--- src/rtl/seg_pkg.sv ---
// Shared constants for the seven-segment scanner: glyph table, segment bit positions,
// and a helper that builds an active-low segment byte from a nibble and a decimal point.
package seg_pkg;

    localparam int unsigned SEG_A  = 7;
    localparam int unsigned SEG_G  = 1;
    localparam int unsigned SEG_DP = 0;

    localparam logic [7:0] SEG_OFF = 8'hFF;

    // Active-low, bit order a..g,dp; the dp bit is replaced by the caller's decimal point.
    localparam logic [7:0] GLYPH [16] = '{
        8'b0000_0011, 8'b1001_1111, 8'b0010_0101, 8'b0000_1101,
        8'b1001_1001, 8'b0100_1001, 8'b0100_0001, 8'b0001_1111,
        8'b0000_0001, 8'b0000_1001, 8'b0001_0001, 8'b1100_0001,
        8'b0110_0011, 8'b1000_0101, 8'b0110_0001, 8'b0111_0001
    };

    function automatic logic [7:0] seg_encode(input logic [3:0] nib, input logic dp);
        logic [7:0] s;
        s               = SEG_OFF;
        s[SEG_A:SEG_G]  = GLYPH[nib][SEG_A:SEG_G];
        s[SEG_DP]       = ~dp;
        return s;
    endfunction

endpackage

--- src/rtl/seg_hex_decode.sv ---
// Combinational hex nibble + decimal point to active-low segment pattern.
module seg_hex_decode
    import seg_pkg::*;
(
    input  logic [3:0] i_nibble,
    input  logic       i_dp,
    output logic [7:0] o_seg
);

    assign o_seg = seg_encode(i_nibble, i_dp);

endmodule

--- src/rtl/seg_scan_mux.sv ---
// Multiplexed seven-segment scanner with prescaler, frame-coherent double buffering,
// per-digit enable/dp, PWM brightness and a ghost-guard cycle.
// Optional feature: define SEG_LEADING_ZERO_BLANK_EN to blank leading zero digits.
module seg_scan_mux
    import seg_pkg::*;
#(
    parameter int unsigned NUM_DIGITS = 4,
    parameter int unsigned SCAN_DIV   = 50000,
    parameter int unsigned BRIGHT_W   = 4
) (
    input  logic                    clk,
    input  logic                    rst_n,
    input  logic [4*NUM_DIGITS-1:0] digits_i,
    input  logic [NUM_DIGITS-1:0]   dp_i,
    input  logic [NUM_DIGITS-1:0]   digit_en_i,
    input  logic [BRIGHT_W-1:0]     bright_i,
    input  logic                    load_i,
    output logic [7:0]              seg_o,
    output logic [NUM_DIGITS-1:0]   sel_o,
    output logic                    frame_o
);

    localparam int unsigned PreW = (SCAN_DIV > 1) ? $clog2(SCAN_DIV) : 1;
    localparam int unsigned IdxW = (NUM_DIGITS > 1) ? $clog2(NUM_DIGITS) : 1;

    localparam logic [PreW-1:0]     PreMax = PreW'(SCAN_DIV - 1);
    localparam logic [IdxW-1:0]     IdxMax = IdxW'(NUM_DIGITS - 1);
    localparam logic [BRIGHT_W-1:0] PwmMax = BRIGHT_W'((1 << BRIGHT_W) - 2);

    logic [PreW-1:0]         r_pre;
    logic [IdxW-1:0]         r_idx;
    logic [BRIGHT_W-1:0]     r_pwm;
    logic                    r_pending;

    logic [4*NUM_DIGITS-1:0] r_sh_digits;
    logic [NUM_DIGITS-1:0]   r_sh_dp;
    logic [NUM_DIGITS-1:0]   r_sh_en;
    logic [BRIGHT_W-1:0]     r_sh_bright;

    logic [4*NUM_DIGITS-1:0] r_disp_digits;
    logic [NUM_DIGITS-1:0]   r_disp_dp;
    logic [NUM_DIGITS-1:0]   r_disp_en;
    logic [BRIGHT_W-1:0]     r_disp_bright;

    logic [7:0]              r_seg;
    logic [NUM_DIGITS-1:0]   r_sel;
    logic                    r_frame;

    logic                    w_pre_wrap;
    logic                    w_boundary;
    logic [NUM_DIGITS-1:0]   w_blank;
    logic [3:0]              w_nibble;
    logic                    w_dp;
    logic [7:0]              w_dec_seg;
    logic                    w_show;
    logic                    w_lit;
    logic [NUM_DIGITS-1:0]   w_onehot;
    logic [7:0]              w_seg_next;
    logic [NUM_DIGITS-1:0]   w_sel_next;
    logic                    w_frame_next;

    assign w_pre_wrap = (r_pre == PreMax);
    assign w_boundary = w_pre_wrap && (r_idx == IdxMax);

`ifdef SEG_LEADING_ZERO_BLANK_EN
    // Walk down from the top digit; the first nonzero nibble or lit dp ends blanking.
    always_comb begin
        logic run;
        w_blank = '0;
        run     = 1'b1;
        for (int k = int'(NUM_DIGITS) - 1; k >= 1; k--) begin
            if (run && (r_disp_digits[4*k +: 4] == 4'h0) && !r_disp_dp[k]) begin
                w_blank[k] = 1'b1;
            end else begin
                run = 1'b0;
            end
        end
    end
`else
    assign w_blank = '0;
`endif

    assign w_nibble = r_disp_digits[r_idx*4 +: 4];
    assign w_dp     = r_disp_dp[r_idx];

    seg_hex_decode u_dec (
        .i_nibble (w_nibble),
        .i_dp     (w_dp),
        .o_seg    (w_dec_seg)
    );

    assign w_show   = r_disp_en[r_idx] && !w_blank[r_idx];
    assign w_lit    = (r_disp_bright == '1) || (r_pwm < r_disp_bright);
    assign w_onehot = NUM_DIGITS'(1) << r_idx;

    always_comb begin
        w_seg_next   = w_show ? w_dec_seg : SEG_OFF;
        w_sel_next   = '1;
        // pre == 0 is the guard slot that lets the previous digit's drivers discharge.
        if (w_show && w_lit && (r_pre != '0)) begin
            w_sel_next = ~w_onehot;
        end
        w_frame_next = (r_idx == '0) && (r_pre == '0);
    end

    always_ff @(posedge clk or negedge rst_n) begin
        if (!rst_n) begin
            r_pre         <= '0;
            r_idx         <= '0;
            r_pwm         <= '0;
            r_pending     <= 1'b0;
            r_sh_digits   <= '0;
            r_sh_dp       <= '0;
            r_sh_en       <= '0;
            r_sh_bright   <= '0;
            r_disp_digits <= '0;
            r_disp_dp     <= '0;
            r_disp_en     <= '0;
            r_disp_bright <= '0;
            r_seg         <= SEG_OFF;
            r_sel         <= '1;
            r_frame       <= 1'b0;
        end else begin
            r_pre <= w_pre_wrap ? '0 : r_pre + 1'b1;
            if (w_pre_wrap) begin
                r_idx <= (r_idx == IdxMax) ? '0 : r_idx + 1'b1;
            end
            r_pwm <= (r_pwm == PwmMax) ? '0 : r_pwm + 1'b1;

            if (load_i) begin
                r_sh_digits <= digits_i;
                r_sh_dp     <= dp_i;
                r_sh_en     <= digit_en_i;
                r_sh_bright <= bright_i;
            end

            // A load on the boundary cycle still transfers the prior shadow contents.
            if (w_boundary && r_pending) begin
                r_disp_digits <= r_sh_digits;
                r_disp_dp     <= r_sh_dp;
                r_disp_en     <= r_sh_en;
                r_disp_bright <= r_sh_bright;
            end

            if (load_i) begin
                r_pending <= 1'b1;
            end else if (w_boundary) begin
                r_pending <= 1'b0;
            end

            r_seg   <= w_seg_next;
            r_sel   <= w_sel_next;
            r_frame <= w_frame_next;
        end
    end

    assign seg_o   = r_seg;
    assign sel_o   = r_sel;
    assign frame_o = r_frame;

endmodule

--- config.mk ---
export PLATFORM = asap7
export DESIGN_NAME = seg_scan_mux
export DESIGN_NICKNAME = d
export VERILOG_FILES = /design/src/rtl/seg_pkg.sv /design/src/rtl/seg_hex_decode.sv /design/src/rtl/seg_scan_mux.sv
export SDC_FILE = /design/constraint.sdc
export NUM_CORES = 1
export LEC_CHECK = 0
export BUFFER_PORTS_ARGS = -buffer_cell BUFx2_ASAP7_75t_R
export CORE_MARGIN = 2.5
export CORE_UTILIZATION = 59
export CORNER = WC
export DETAILED_ROUTE_END_ITERATION = 6
export MAX_ROUTING_LAYER = M5
export PLACE_DENSITY = 0.78
export REMOVE_ABC_BUFFERS = 1
export SYNTH_ARGS = -nofsm -noshare
export SYNTH_HDL_FRONTEND = slang
export SYNTH_SLANG_ARGS = --single-unit
--- constraint.sdc ---
# times in ps, capacitances in fF
create_clock -name clk -period 1210 [get_ports clk]
set_clock_uncertainty 10 [all_clocks]
set_input_delay 181.5 -clock clk [delete_from_list [all_inputs] [get_ports clk]]
set_output_delay 181.5 -clock clk [all_outputs]
set_load 5 [all_outputs]
==> impl_metrics.json, run 1 <==
{
  "vias_per_cell": 6.49,
  "synth_most_common_cell": "DFFASRHQNx1",
  "ys_ff_latch": 92,
  "final.period_utilization_pct": 51.2,
  "rsz0062_at_grt": "no",
  "clkPwrFrac_pct": 39.0,
  "wl_per_cell_um": 1.76,
  "clk_latency_ps": 103,
  "cts.path.max_buffers": 2,
  "grt-ovfl-total": 0,
  "cts_made_buffers": 9,
  "utilization_pct": 69.3,
  "yosysSeqAreaShare_pct": 54.0,
  "cts.htree.levels": 3,
  "worstSetupPathType": "flip-flop to flip-flop",
  "tightest_slew_ps": 284,
  "ir_drop_mv": 0.717,
  "cp.arrival_ps": 678,
  "die_w_um": 15.5,
  "grt_max_degree": 58,
  "path_clk_slew_ps": 66,
  "max_slew_margin_pct": 11.1,
  "cts_root_buffer": "BUFx2",
  "ios": 44,
  "fillers": 537,
  "synth.largest_area_cell": "DFFASRHQNx1",
  "drtIter0Drc": 127,
  "netSwitchingFraction_pct": 30.1,
  "place_ws_ps": 606,
  "p_int_uw": 67.9,
  "slew_viol_final": 0,
  "vias": 3894,
  "wl_m4_um": 107,
  "synth_top_area_share_pct": 54.0,
  "p_leak_uw": 0.745,
  "combPwrFrac_pct": 8.6,
  "post-cts-setup-buffers": 0,
  "worst_ep_required_time_ps": 1269,
  "async_flop_share_pct": 100,
  "cp-start-kind": "flip-flop",
  "cts.sinks": 92,
  "initial_core_util_pct": 60.4,
  "p_switching_uw": 29.5,
  "maxCapViolCount": 0,
  "min_path_type": "flip-flop to flip-flop",
  "avgSynthCellArea_um2": 0.165,
  "hold_viol": 0,
  "synth_common_cells": "DFFASRHQNx1, AND2x2, AO21x1",
  "totalWireLength_um": 1060,
  "stdcell_area_um2": 74.1,
  "ys_top_cells_by_area": "DFFASRHQNx1, AND2x2, AOI21x1, AO21x1, NOR2x1",
  "grt_pass1_vias": 3566,
  "setup_slack_ps": 590,
  "drc": 0,
  "timing.hold.ws_ps": 65.9,
  "end_kind": "flip-flop",
  "synth_cells": 392,
  "period_needed_ps": 620,
  "dieHeight_um": 15.5,
  "cts_tree": "done",
  "track_usage_pct": 7.08,
  "dpl_cell_area_um2": 72.6,
  "wl_m2_um": 420,
  "m3WireLength_um": 486,
  "antenna_cells": 0,
  "ctsResizeCount": 0,
  "yosys_warnings": 1,
  "dieArea_um2": 239,
  "regToRegSetupSlack_ps": 590,
  "areaGrowthSynthToFinish_pct": 14.8,
  "layout-drive-gt1-share_pct": 27.5,
  "final_nets": 550,
  "powerDensity_nw_per_um2": 1320,
  "antenna_left": 0,
  "synthFlopType": "DFFASRHQNx1",
  "crit_fanout": 28,
  "gp_congestion": 0.604,
  "synth_cell_types": 32,
  "grt_pass1_wl_um": 1760,
  "p_seq_share_pct": 52.4,
  "first_pass_iters": 2,
  "core_area_um2": 107,
  "rows": 38,
  "finalSetupTns_ps": 0,
  "setup_viol_count_final": 0,
  "max_freq_mhz": 1610,
  "hold_buffers": 0,
  "netlist_area_um2": 64.6,
  "portBuffers": 43,
  "outcome": "finished, final reports clean",
  "hpwlAfterDp_um": 768
}
==> area by class of cell <==
class                      count  area, µm²  area share (%)
sequential                    92       34.9            47.0
multi-input combinational    253       27.0            36.4
tie                           92       4.02            5.43
timing repair buffer          45       3.32            4.48
tap                           76       2.22            2.99
clock buffer                  14       1.39            1.87
inverter                      26       1.14            1.53
clock inverter                 2      0.175           0.236
==> registers in the layout, summed over array words and instances, names as in the netlist <==
name / flops
r_sh_en: 4
r_idx: 2
r_sh_dp: 4
r_disp_bright: 4
r_disp_dp: 4
r_disp_digits: 16
r_disp_en: 4
sel_o: 4
r_sh_bright: 4
r_pre: 16
seg_o: 8
r_pwm: 4
r_sh_digits: 16
frame_o: 1
r_pending: 1
==> per-layer routing <==
| metal | share of wire [%] | vias to the layer above | global-route usage (%) |
|---|---|---|---|
| M1 | - | 1500 | - |
| M3 | 46 | 178 | 9.67 |
| M7 | 0 | - | - |
| M5 | 4.1 | 0 | 2.27 |
| M6 | 0 | 0 | - |
| M4 | 10 | 28 | 2.35 |
| M2 | 40 | 2188 | 12.5 |
==> worst max-delay path: stages, from the launching register on <==
cell and delay (ps):
DFFASRHQNx1 152, BUFx2 79, OR3x1 66, OR5x1 175
AND2x2 74, AOI21x1 21
==> cells in the final DEF (no fill, tap or decap), types with 9 or more instances in the layout <==
cell	synthesis	routed
AND2x2	43	43
INVx1	26	26
AO21x1	37	37
DFFASRHQNx1	92	92
OAI21x1	9	9
NOR2x1	33	33
TIEHIx1	1	92
AOI21x1	31	31
OA211x2	9	9
OR3x1	12	12
NAND2x1	9	9
BUFx2	17	54
AND3x1	11	11
==> final timing paths <==
kind / from / to / cells after the start
setup reg to reg: r_idx[0]$_DFFE_PN0P_ / r_disp_digits[15]$_DFFE_PN0P_ / 5
min in group asynchronous: rst_n / r_sh_digits[10]$_DFFE_PN0P_ / 1
hold / removal: r_sh_digits[0]$_DFFE_PN0P_ / r_disp_digits[0]$_DFFE_PN0P_ / 1
hold reg to reg: r_sh_digits[0]$_DFFE_PN0P_ / r_disp_digits[0]$_DFFE_PN0P_ / 1
max in group asynchronous: rst_n / sel_o[0]$_DFF_PN1_ / 2
setup / recovery: r_idx[0]$_DFFE_PN0P_ / r_disp_digits[15]$_DFFE_PN0P_ / 5
==> power groups by stage <==
stage	Combinational, µW	Sequential, µW	Clock [µW]
2_1_floorplan	4.55	52.8	0
3_3_place_gp	8.23	53.0	0
3_5_place_dp	8.36	53.0	0
4_1_cts	8.39	51.5	38.6
5_1_grt	9.01	51.6	41.0
6_report	8.42	51.4	38.3
==> cell families after synthesis <==
logic type	synth area share [%]
xor gates and xnor gates	2.48
buffers and inverters	4.09
DFF	54.0
AOI/OAI and AO/OA	20.5
adders and majority gates	0.203
other	0.0678
and+or+nand+nor	18.6
==> metrics by stage <==
stage | instances | total power, µW
floorplan | 463 | 57.3
global placement | 584 | 61.3
detailed placement | 584 | 61.4
CTS | 600 | 98.5
global route | 600 | 102
finish | 600 | 98.1
(Power assumes the default switching activity.)
==> run 2, diff against run 1 <==
--- a/config.mk
+++ b/config.mk
@@ -5,13 +5,14 @@
 export SDC_FILE = /design/constraint.sdc
 export NUM_CORES = 1
 export LEC_CHECK = 0
+export ABC_AREA = 1
 export BUFFER_PORTS_ARGS = -buffer_cell BUFx2_ASAP7_75t_R
 export CORE_MARGIN = 2.5
-export CORE_UTILIZATION = 59
+export CORE_UTILIZATION = 54
 export CORNER = WC
 export DETAILED_ROUTE_END_ITERATION = 6
 export MAX_ROUTING_LAYER = M5
-export PLACE_DENSITY = 0.78
+export PLACE_DENSITY = 0.75
 export REMOVE_ABC_BUFFERS = 1
 export SYNTH_ARGS = -nofsm -noshare
 export SYNTH_HDL_FRONTEND = slang
==> constraint.sdc (replaced) <==
# times in ps, capacitances in fF
create_clock -name clk -period 558 [get_ports clk]
set_clock_uncertainty 10 [all_clocks]
set_input_delay 83.7 -clock clk [delete_from_list [all_inputs] [get_ports clk]]
set_output_delay 83.7 -clock clk [all_outputs]
set_load 5 [all_outputs]
==> impl_metrics.json, run 2 <==
{
  "outcome": "finished, final reports clean",
  "async_flop_share_pct": 100,
  "portBuffers": 43,
  "grt-ovfl-total": 0,
  "cts.htree.levels": 3,
  "dpl_cell_area_um2": 78.0,
  "clk_latency_ps": 96,
  "core_area_um2": 126,
  "m3WireLength_um": 539,
  "timing.hold.ws_ps": 19.0,
  "final_nets": 651,
  "crit_fanout": 9,
  "tightest_slew_ps": 238,
  "power_uw": 231,
  "reg2regPathDepth": 7,
  "yosys_warnings": 1,
  "path_clk_slew_ps": 41,
  "track_usage_pct": 6.99,
  "period_needed_ps": 505,
  "netlist_area_um2": 70.3,
  "worst_ep_required_time_ps": 616,
  "rsz0062_at_grt": "no",
  "dieArea_um2": 269,
  "areaGrowthSynthToFinish_pct": 16.8,
  "seq_area_um2": 34.9,
  "layout-drive-gt1-share_pct": 23.5,
  "rows": 41,
  "synth_cells": 459,
  "slew_viol_final": 0,
  "gp_congestion": 0.597,
  "min_path_type": "input pin to asynchronous set/reset pin",
  "worstReg2RegStart": "r_idx[0]$_DFFE_PN0P_",
  "synth_cell_types": 37,
  "maxCapViolCount": 0,
  "wl_m4_um": 92,
  "regToRegSetupSlack_ps": 53,
  "multiInputGateArea_um2": 29.7,
  "cp-start-kind": "flip-flop",
  "fillers": 675,
  "cts.sinks": 92,
  "initial_core_util_pct": 56.0,
  "finalNonFillerCells": 707,
  "synthFlopType": "DFFASRHQNx1",
  "stdcell_area_um2": 82.2,
  "dieHeight_um": 16.4,
  "powerDensity_nw_per_um2": 2810,
  "cts.path.max_buffers": 2,
  "cts_made_buffers": 9,
  "antenna_cells": 0,
  "antenna_left": 0,
  "avgSynthCellArea_um2": 0.153,
  "grt_pass1_wl_um": 1880,
  "reg_top3": "r_disp_digits x16, r_pre x16, r_sh_digits x16",
  "die_w_um": 16.4,
  "yosysSeqAreaShare_pct": 49.6,
  "first_pass_iters": 4,
  "rr_endpoint": "seg_o[3]$_DFF_PN1_",
  "wl_m2_um": 425,
  "totalWireLength_um": 1110,
  "cp.arrival_ps": 563,
  "cts_root_buffer": "BUFx4",
  "hold_viol": 0,
  "worstSetupPathType": "flip-flop to flip-flop",
  "wl_per_cell_um": 1.57,
  "ys_top_cells_by_area": "DFFASRHQNx1, OAI21x1, NOR2x1, AO21x1, NAND2x1",
  "dp.cells": 662,
  "cts_tree": "done",
  "ir_drop_mv": 1.28,
  "setup_viol_count_final": 0,
  "end_kind": "flip-flop",
  "final.period_utilization_pct": 90.5,
  "ys_ff_latch": 92,
  "p_leak_uw": 0.840,
  "final_cell_mix": "DFFASRHQNx1, TIEHIx1, BUFx2",
  "synth.largest_area_cell": "DFFASRHQNx1",
  "synth_most_common_cell": "DFFASRHQNx1",
  "synth_common_cells": "DFFASRHQNx1, OAI21x1, NOR2x1",
  "post-cts-setup-buffers": 0,
  "drc": 0,
  "max_freq_mhz": 1980,
  "synth_top_area_share_pct": 49.6,
  "vias_per_cell": 5.98,
  "drtIter0Drc": 110,
  "grt_max_degree": 52,
  "max_slew_margin_pct": 25.8,
  "vias": 4225,
  "ios": 44,
  "grt_pass1_vias": 4049,
  "hpwlAfterDp_um": 836,
  "highest_layer": "M5"
}
## run 2: changes by cell type after synthesis, moves of 22 or more
| cell | delta |
|---|---|
| NOR2x1 | +27 |
| NAND2x1 | +22 |
| AND2x2 | -34 |
| AOI21x1 | -22 |
| OAI21x1 | +64 |
| INVx1 | +33 |
## run 2: logic make-up (layout without fill, tap and decap cells)
group / count (synthesis) / after routing / synth area share [%]
buffers and inverters: 87 / 162 / 8.13
XOR/XNOR: 10 / 10 / 2.28
AND/OR/NAND/NOR: 136 / 136 / 19.4
flip-flops: 92 / 92 / 49.6
AO/OA/AOI/OAI: 133 / 133 / 20.5
other: 1 / 92 / 0.0622
## run 2: worst max path at each step
stage	slack, ps	start	end
2_1_floorplan	-149	r_idx[0]$_DFFE_PN0P_	r_disp_bright[0]$_DFFE_PN0P_
3_3_place_gp	68	r_idx[0]$_DFFE_PN0P_	seg_o[3]$_DFF_PN1_
3_5_place_dp	59	r_idx[0]$_DFFE_PN0P_	seg_o[3]$_DFF_PN1_
4_1_cts	53	r_idx[0]$_DFFE_PN0P_	seg_o[3]$_DFF_PN1_
5_1_grt	37	r_idx[0]$_DFFE_PN0P_	seg_o[3]$_DFF_PN1_
6_report	53	r_idx[0]$_DFFE_PN0P_	seg_o[3]$_DFF_PN1_
## run 2: stage by stage
stage          util [%]  setup WS (ps)  TNS, ps
3_5_place_dp       62.2           59.3        0
2_1_floorplan         -           -149    -4208
5_1_grt            65.4           36.9        0
4_1_cts            65.4           53.0        0
3_3_place_gp       62.2           67.8        0
6_report           65.4           53.0        0
## run 2: report_power, final
part	internal (µW)	total, µW	switching (µW)
clock	47.6	98.7	51.0
combinational	8.59	20.5	11.3
sequential	107	111	3.90
total	163	231	66.3
## run 2: critical path, cell delays in order, from the launching register on
cell,delay [ps]
DFFASRHQNx1,163
BUFx2,79
NAND2x1,20
AO21x1,39
NAND2x2,53
INVx4,32
OR3x1,57
NAND2x2,20
## run 2: cell type report
class / count / share of cell area (%)
Clock buffer: 13 / 2.08
Clock inverter: 3 / 0.355
Inverter: 66 / 3.83
Multi-Input combinational cell: 279 / 36.1
Sequential cell: 92 / 42.4
Tap cell: 82 / 2.91
Tie cell: 92 / 4.90
Timing Repair Buffer: 80 / 7.33
## run 2: what timing repair did
item	in CTS	in global routing
hold buffers	29	0
endpoints found under the hold margin	31	0
resized for setup	0	0
setup endpoints to repair	0	0
## run 2: layer usage
layer	track usage (%)	vias to the layer above
M2	11.7	2364
M7	-	-
M6	-	0
M1	-	1688
M5	2.42	0
M3	10.1	141
M4	2.23	32
==> run 3, diff against run 2 <==
--- a/config.mk
+++ b/config.mk
@@ -8,12 +8,13 @@
 export ABC_AREA = 1
 export BUFFER_PORTS_ARGS = -buffer_cell BUFx2_ASAP7_75t_R
 export CORE_MARGIN = 2.5
-export CORE_UTILIZATION = 54
+export CORE_UTILIZATION = 59
 export CORNER = WC
 export DETAILED_ROUTE_END_ITERATION = 6
 export MAX_ROUTING_LAYER = M5
-export PLACE_DENSITY = 0.75
+export PLACE_DENSITY = 0.77
 export REMOVE_ABC_BUFFERS = 1
+export SLEW_MARGIN = 0
 export SYNTH_ARGS = -nofsm -noshare
 export SYNTH_HDL_FRONTEND = slang
 export SYNTH_SLANG_ARGS = --single-unit
==> constraint.sdc (replaced) <==
# times in ps, capacitances in fF
create_clock -name clk -period 470 [get_ports clk]
set_clock_uncertainty 10 [all_clocks]
set_input_delay 70.5 -clock clk [delete_from_list [all_inputs] [get_ports clk]]
set_output_delay 70.5 -clock clk [all_outputs]
set_load 5 [all_outputs]
==> impl_metrics.json, run 3 (synthesized netlist as in run 2, its figures left out) <==
{
  "grt-ovfl-total": 0,
  "cts_tree": "done",
  "gp_congestion": 0.583,
  "totalWireLength_um": 1160,
  "portBuffers": 43,
  "p_leak_uw": 0.857,
  "cts.path.max_buffers": 2,
  "hold_viol": 0,
  "min_path_type": "input pin to asynchronous set/reset pin",
  "antenna_left": 0,
  "end_kind": "flip-flop",
  "reg2regPathDepth": 6,
  "antenna_cells": 0,
  "dieHeight_um": 15.9,
  "grt_max_degree": 47,
  "timing.hold.ws_ps": 13.4,
  "cts_made_buffers": 9,
  "setup_viol_count_final": 0,
  "period_needed_ps": 445,
  "ctsResizeCount": 0,
  "core_area_um2": 114,
  "dieArea_um2": 253,
  "crit_fanout": 5,
  "vias": 4331,
  "grt_pass1_vias": 4202,
  "dpl_cell_area_um2": 78.7,
  "wl_per_cell_um": 1.63,
  "rsz0062_at_grt": "no",
  "reg_top3": "r_disp_digits x16, r_pre x16, r_sh_digits x16",
  "cts.sinks": 92,
  "drtIter0Drc": 118,
  "first_pass_iters": 3,
  "stdcell_area_um2": 82.8,
  "cp.arrival_ps": 496,
  "outcome": "finished, final reports clean",
  "rows": 39,
  "worstSetupPathType": "flip-flop to flip-flop",
  "finalNonFillerCells": 712,
  "path_clk_slew_ps": 41,
  "maxCapViolCount": 0,
  "worst_ep_required_time_ps": 520,
  "cts.htree.levels": 3,
  "final_cell_mix": "DFFASRHQNx1, TIEHIx1, BUFx2",
  "final.period_utilization_pct": 94.7,
  "tightest_slew_ps": 198,
  "max_freq_mhz": 2250,
  "hpwlAfterDp_um": 878,
  "ir_drop_mv": 2.18,
  "final_nets": 660,
  "powerDensity_nw_per_um2": 3280,
  "ios": 44,
  "clk_latency_ps": 95,
  "max_slew_margin_pct": 38.0,
  "cp-start-kind": "flip-flop",
  "power_uw": 271,
  "vias_per_cell": 6.08,
  "dp.cells": 666,
  "grt_pass1_wl_um": 1940,
  "areaGrowthSynthToFinish_pct": 17.7,
  "slew_viol_final": 0,
  "cts_root_buffer": "BUFx4",
  "layout-drive-gt1-share_pct": 24.6,
  "drc": 0,
  "track_usage_pct": 7.63,
  "initial_core_util_pct": 61.5,
  "die_w_um": 15.9
}
## run 3: changes by cell type in the layout (fill, tap and decap cells not counted)
cell / previous run / this run
BUFx2: 74 / 79
BUFx5: 1 / 2
BUFx6f: 1 / 2
BUFx3: 3 / 6
INVx3: 1 / 2
INVx6: 2 / 1
INVx5: 2 / 1
## run 3: power by group
| group | internal, µW | total (µW) | leakage [µW] | switching, µW |
|---|---|---|---|---|
| registers | 127 | 132 | 0.204 | 4.65 |
| logic | 10.4 | 24.9 | 0.619 | 13.8 |
| clock network | 56.4 | 114 | 0.0339 | 57.7 |
## run 3: routing by layer
metal / vias up / wire length (µm) / track usage (%)
M1: 1706 / - / -
M2: 2368 / 404 / 12.6
M3: 214 / 579 / 11.7
M4: 43 / 122 / 1.99
M5: 0 / 53 / 2.36
M6: 0 / 0 / -
M7: - / 0 / -
## run 3: final cells by class
| class | count | area (µm²) |
|---|---|---|
| Tie cell | 92 | 4.02 |
| Inverter | 66 | 3.15 |
| Sequential cell | 92 | 34.9 |
| Clock inverter | 2 | 0.146 |
| Tap cell | 78 | 2.27 |
| Multi-Input combinational cell | 279 | 29.7 |
| Timing Repair Buffer | 89 | 6.84 |
| Clock buffer | 14 | 1.78 |
| Fill cell | 610 | 31.5 |
## run 3: worst paths after layout
check | start | end | slack, ps
setup / recovery | r_idx[1]$_DFFE_PN0P_ | sel_o[1]$_DFF_PN1_ | 25
hold / removal | rst_n | r_sh_bright[0]$_DFFE_PN0P_ | 13
setup reg to reg | r_idx[1]$_DFFE_PN0P_ | sel_o[1]$_DFF_PN1_ | 25
hold reg to reg | r_sh_dp[2]$_DFFE_PN0P_ | r_disp_dp[2]$_DFFE_PN0P_ | 66
max in group asynchronous | rst_n | r_sh_digits[3]$_DFFE_PN0P_ | 272
min in group clk | bright_i[0] | r_sh_bright[0]$_DFFE_PN0P_ | 14
## run 3: repair_timing
action	in CTS	in global routing
hold endpoints to repair	38	0
setup buffers	0	1
setup endpoints to repair	0	8
hold buffers	29	0
## run 3: metrics by stage
step / setup TNS (ps) / util (%) / setup slack (ps)
after floorplan: -6828 / - / -237
after global placement: 0 / 68.8 / 30.3
after detailed placement: 0 / 68.8 / 21.8
after CTS: 0 / 72.4 / 18.5
after global routing: 0 / 72.4 / 6.99
final: 0 / 72.4 / 24.7
## run 3: worst max-delay path: stages, from the launching register on
cell and delay, ps:
DFFASRHQNx1 127, BUFx2 65, NOR2x1 40, AOI22x1 30, AND3x4 55, NOR3x1 46
NAND3x1 36
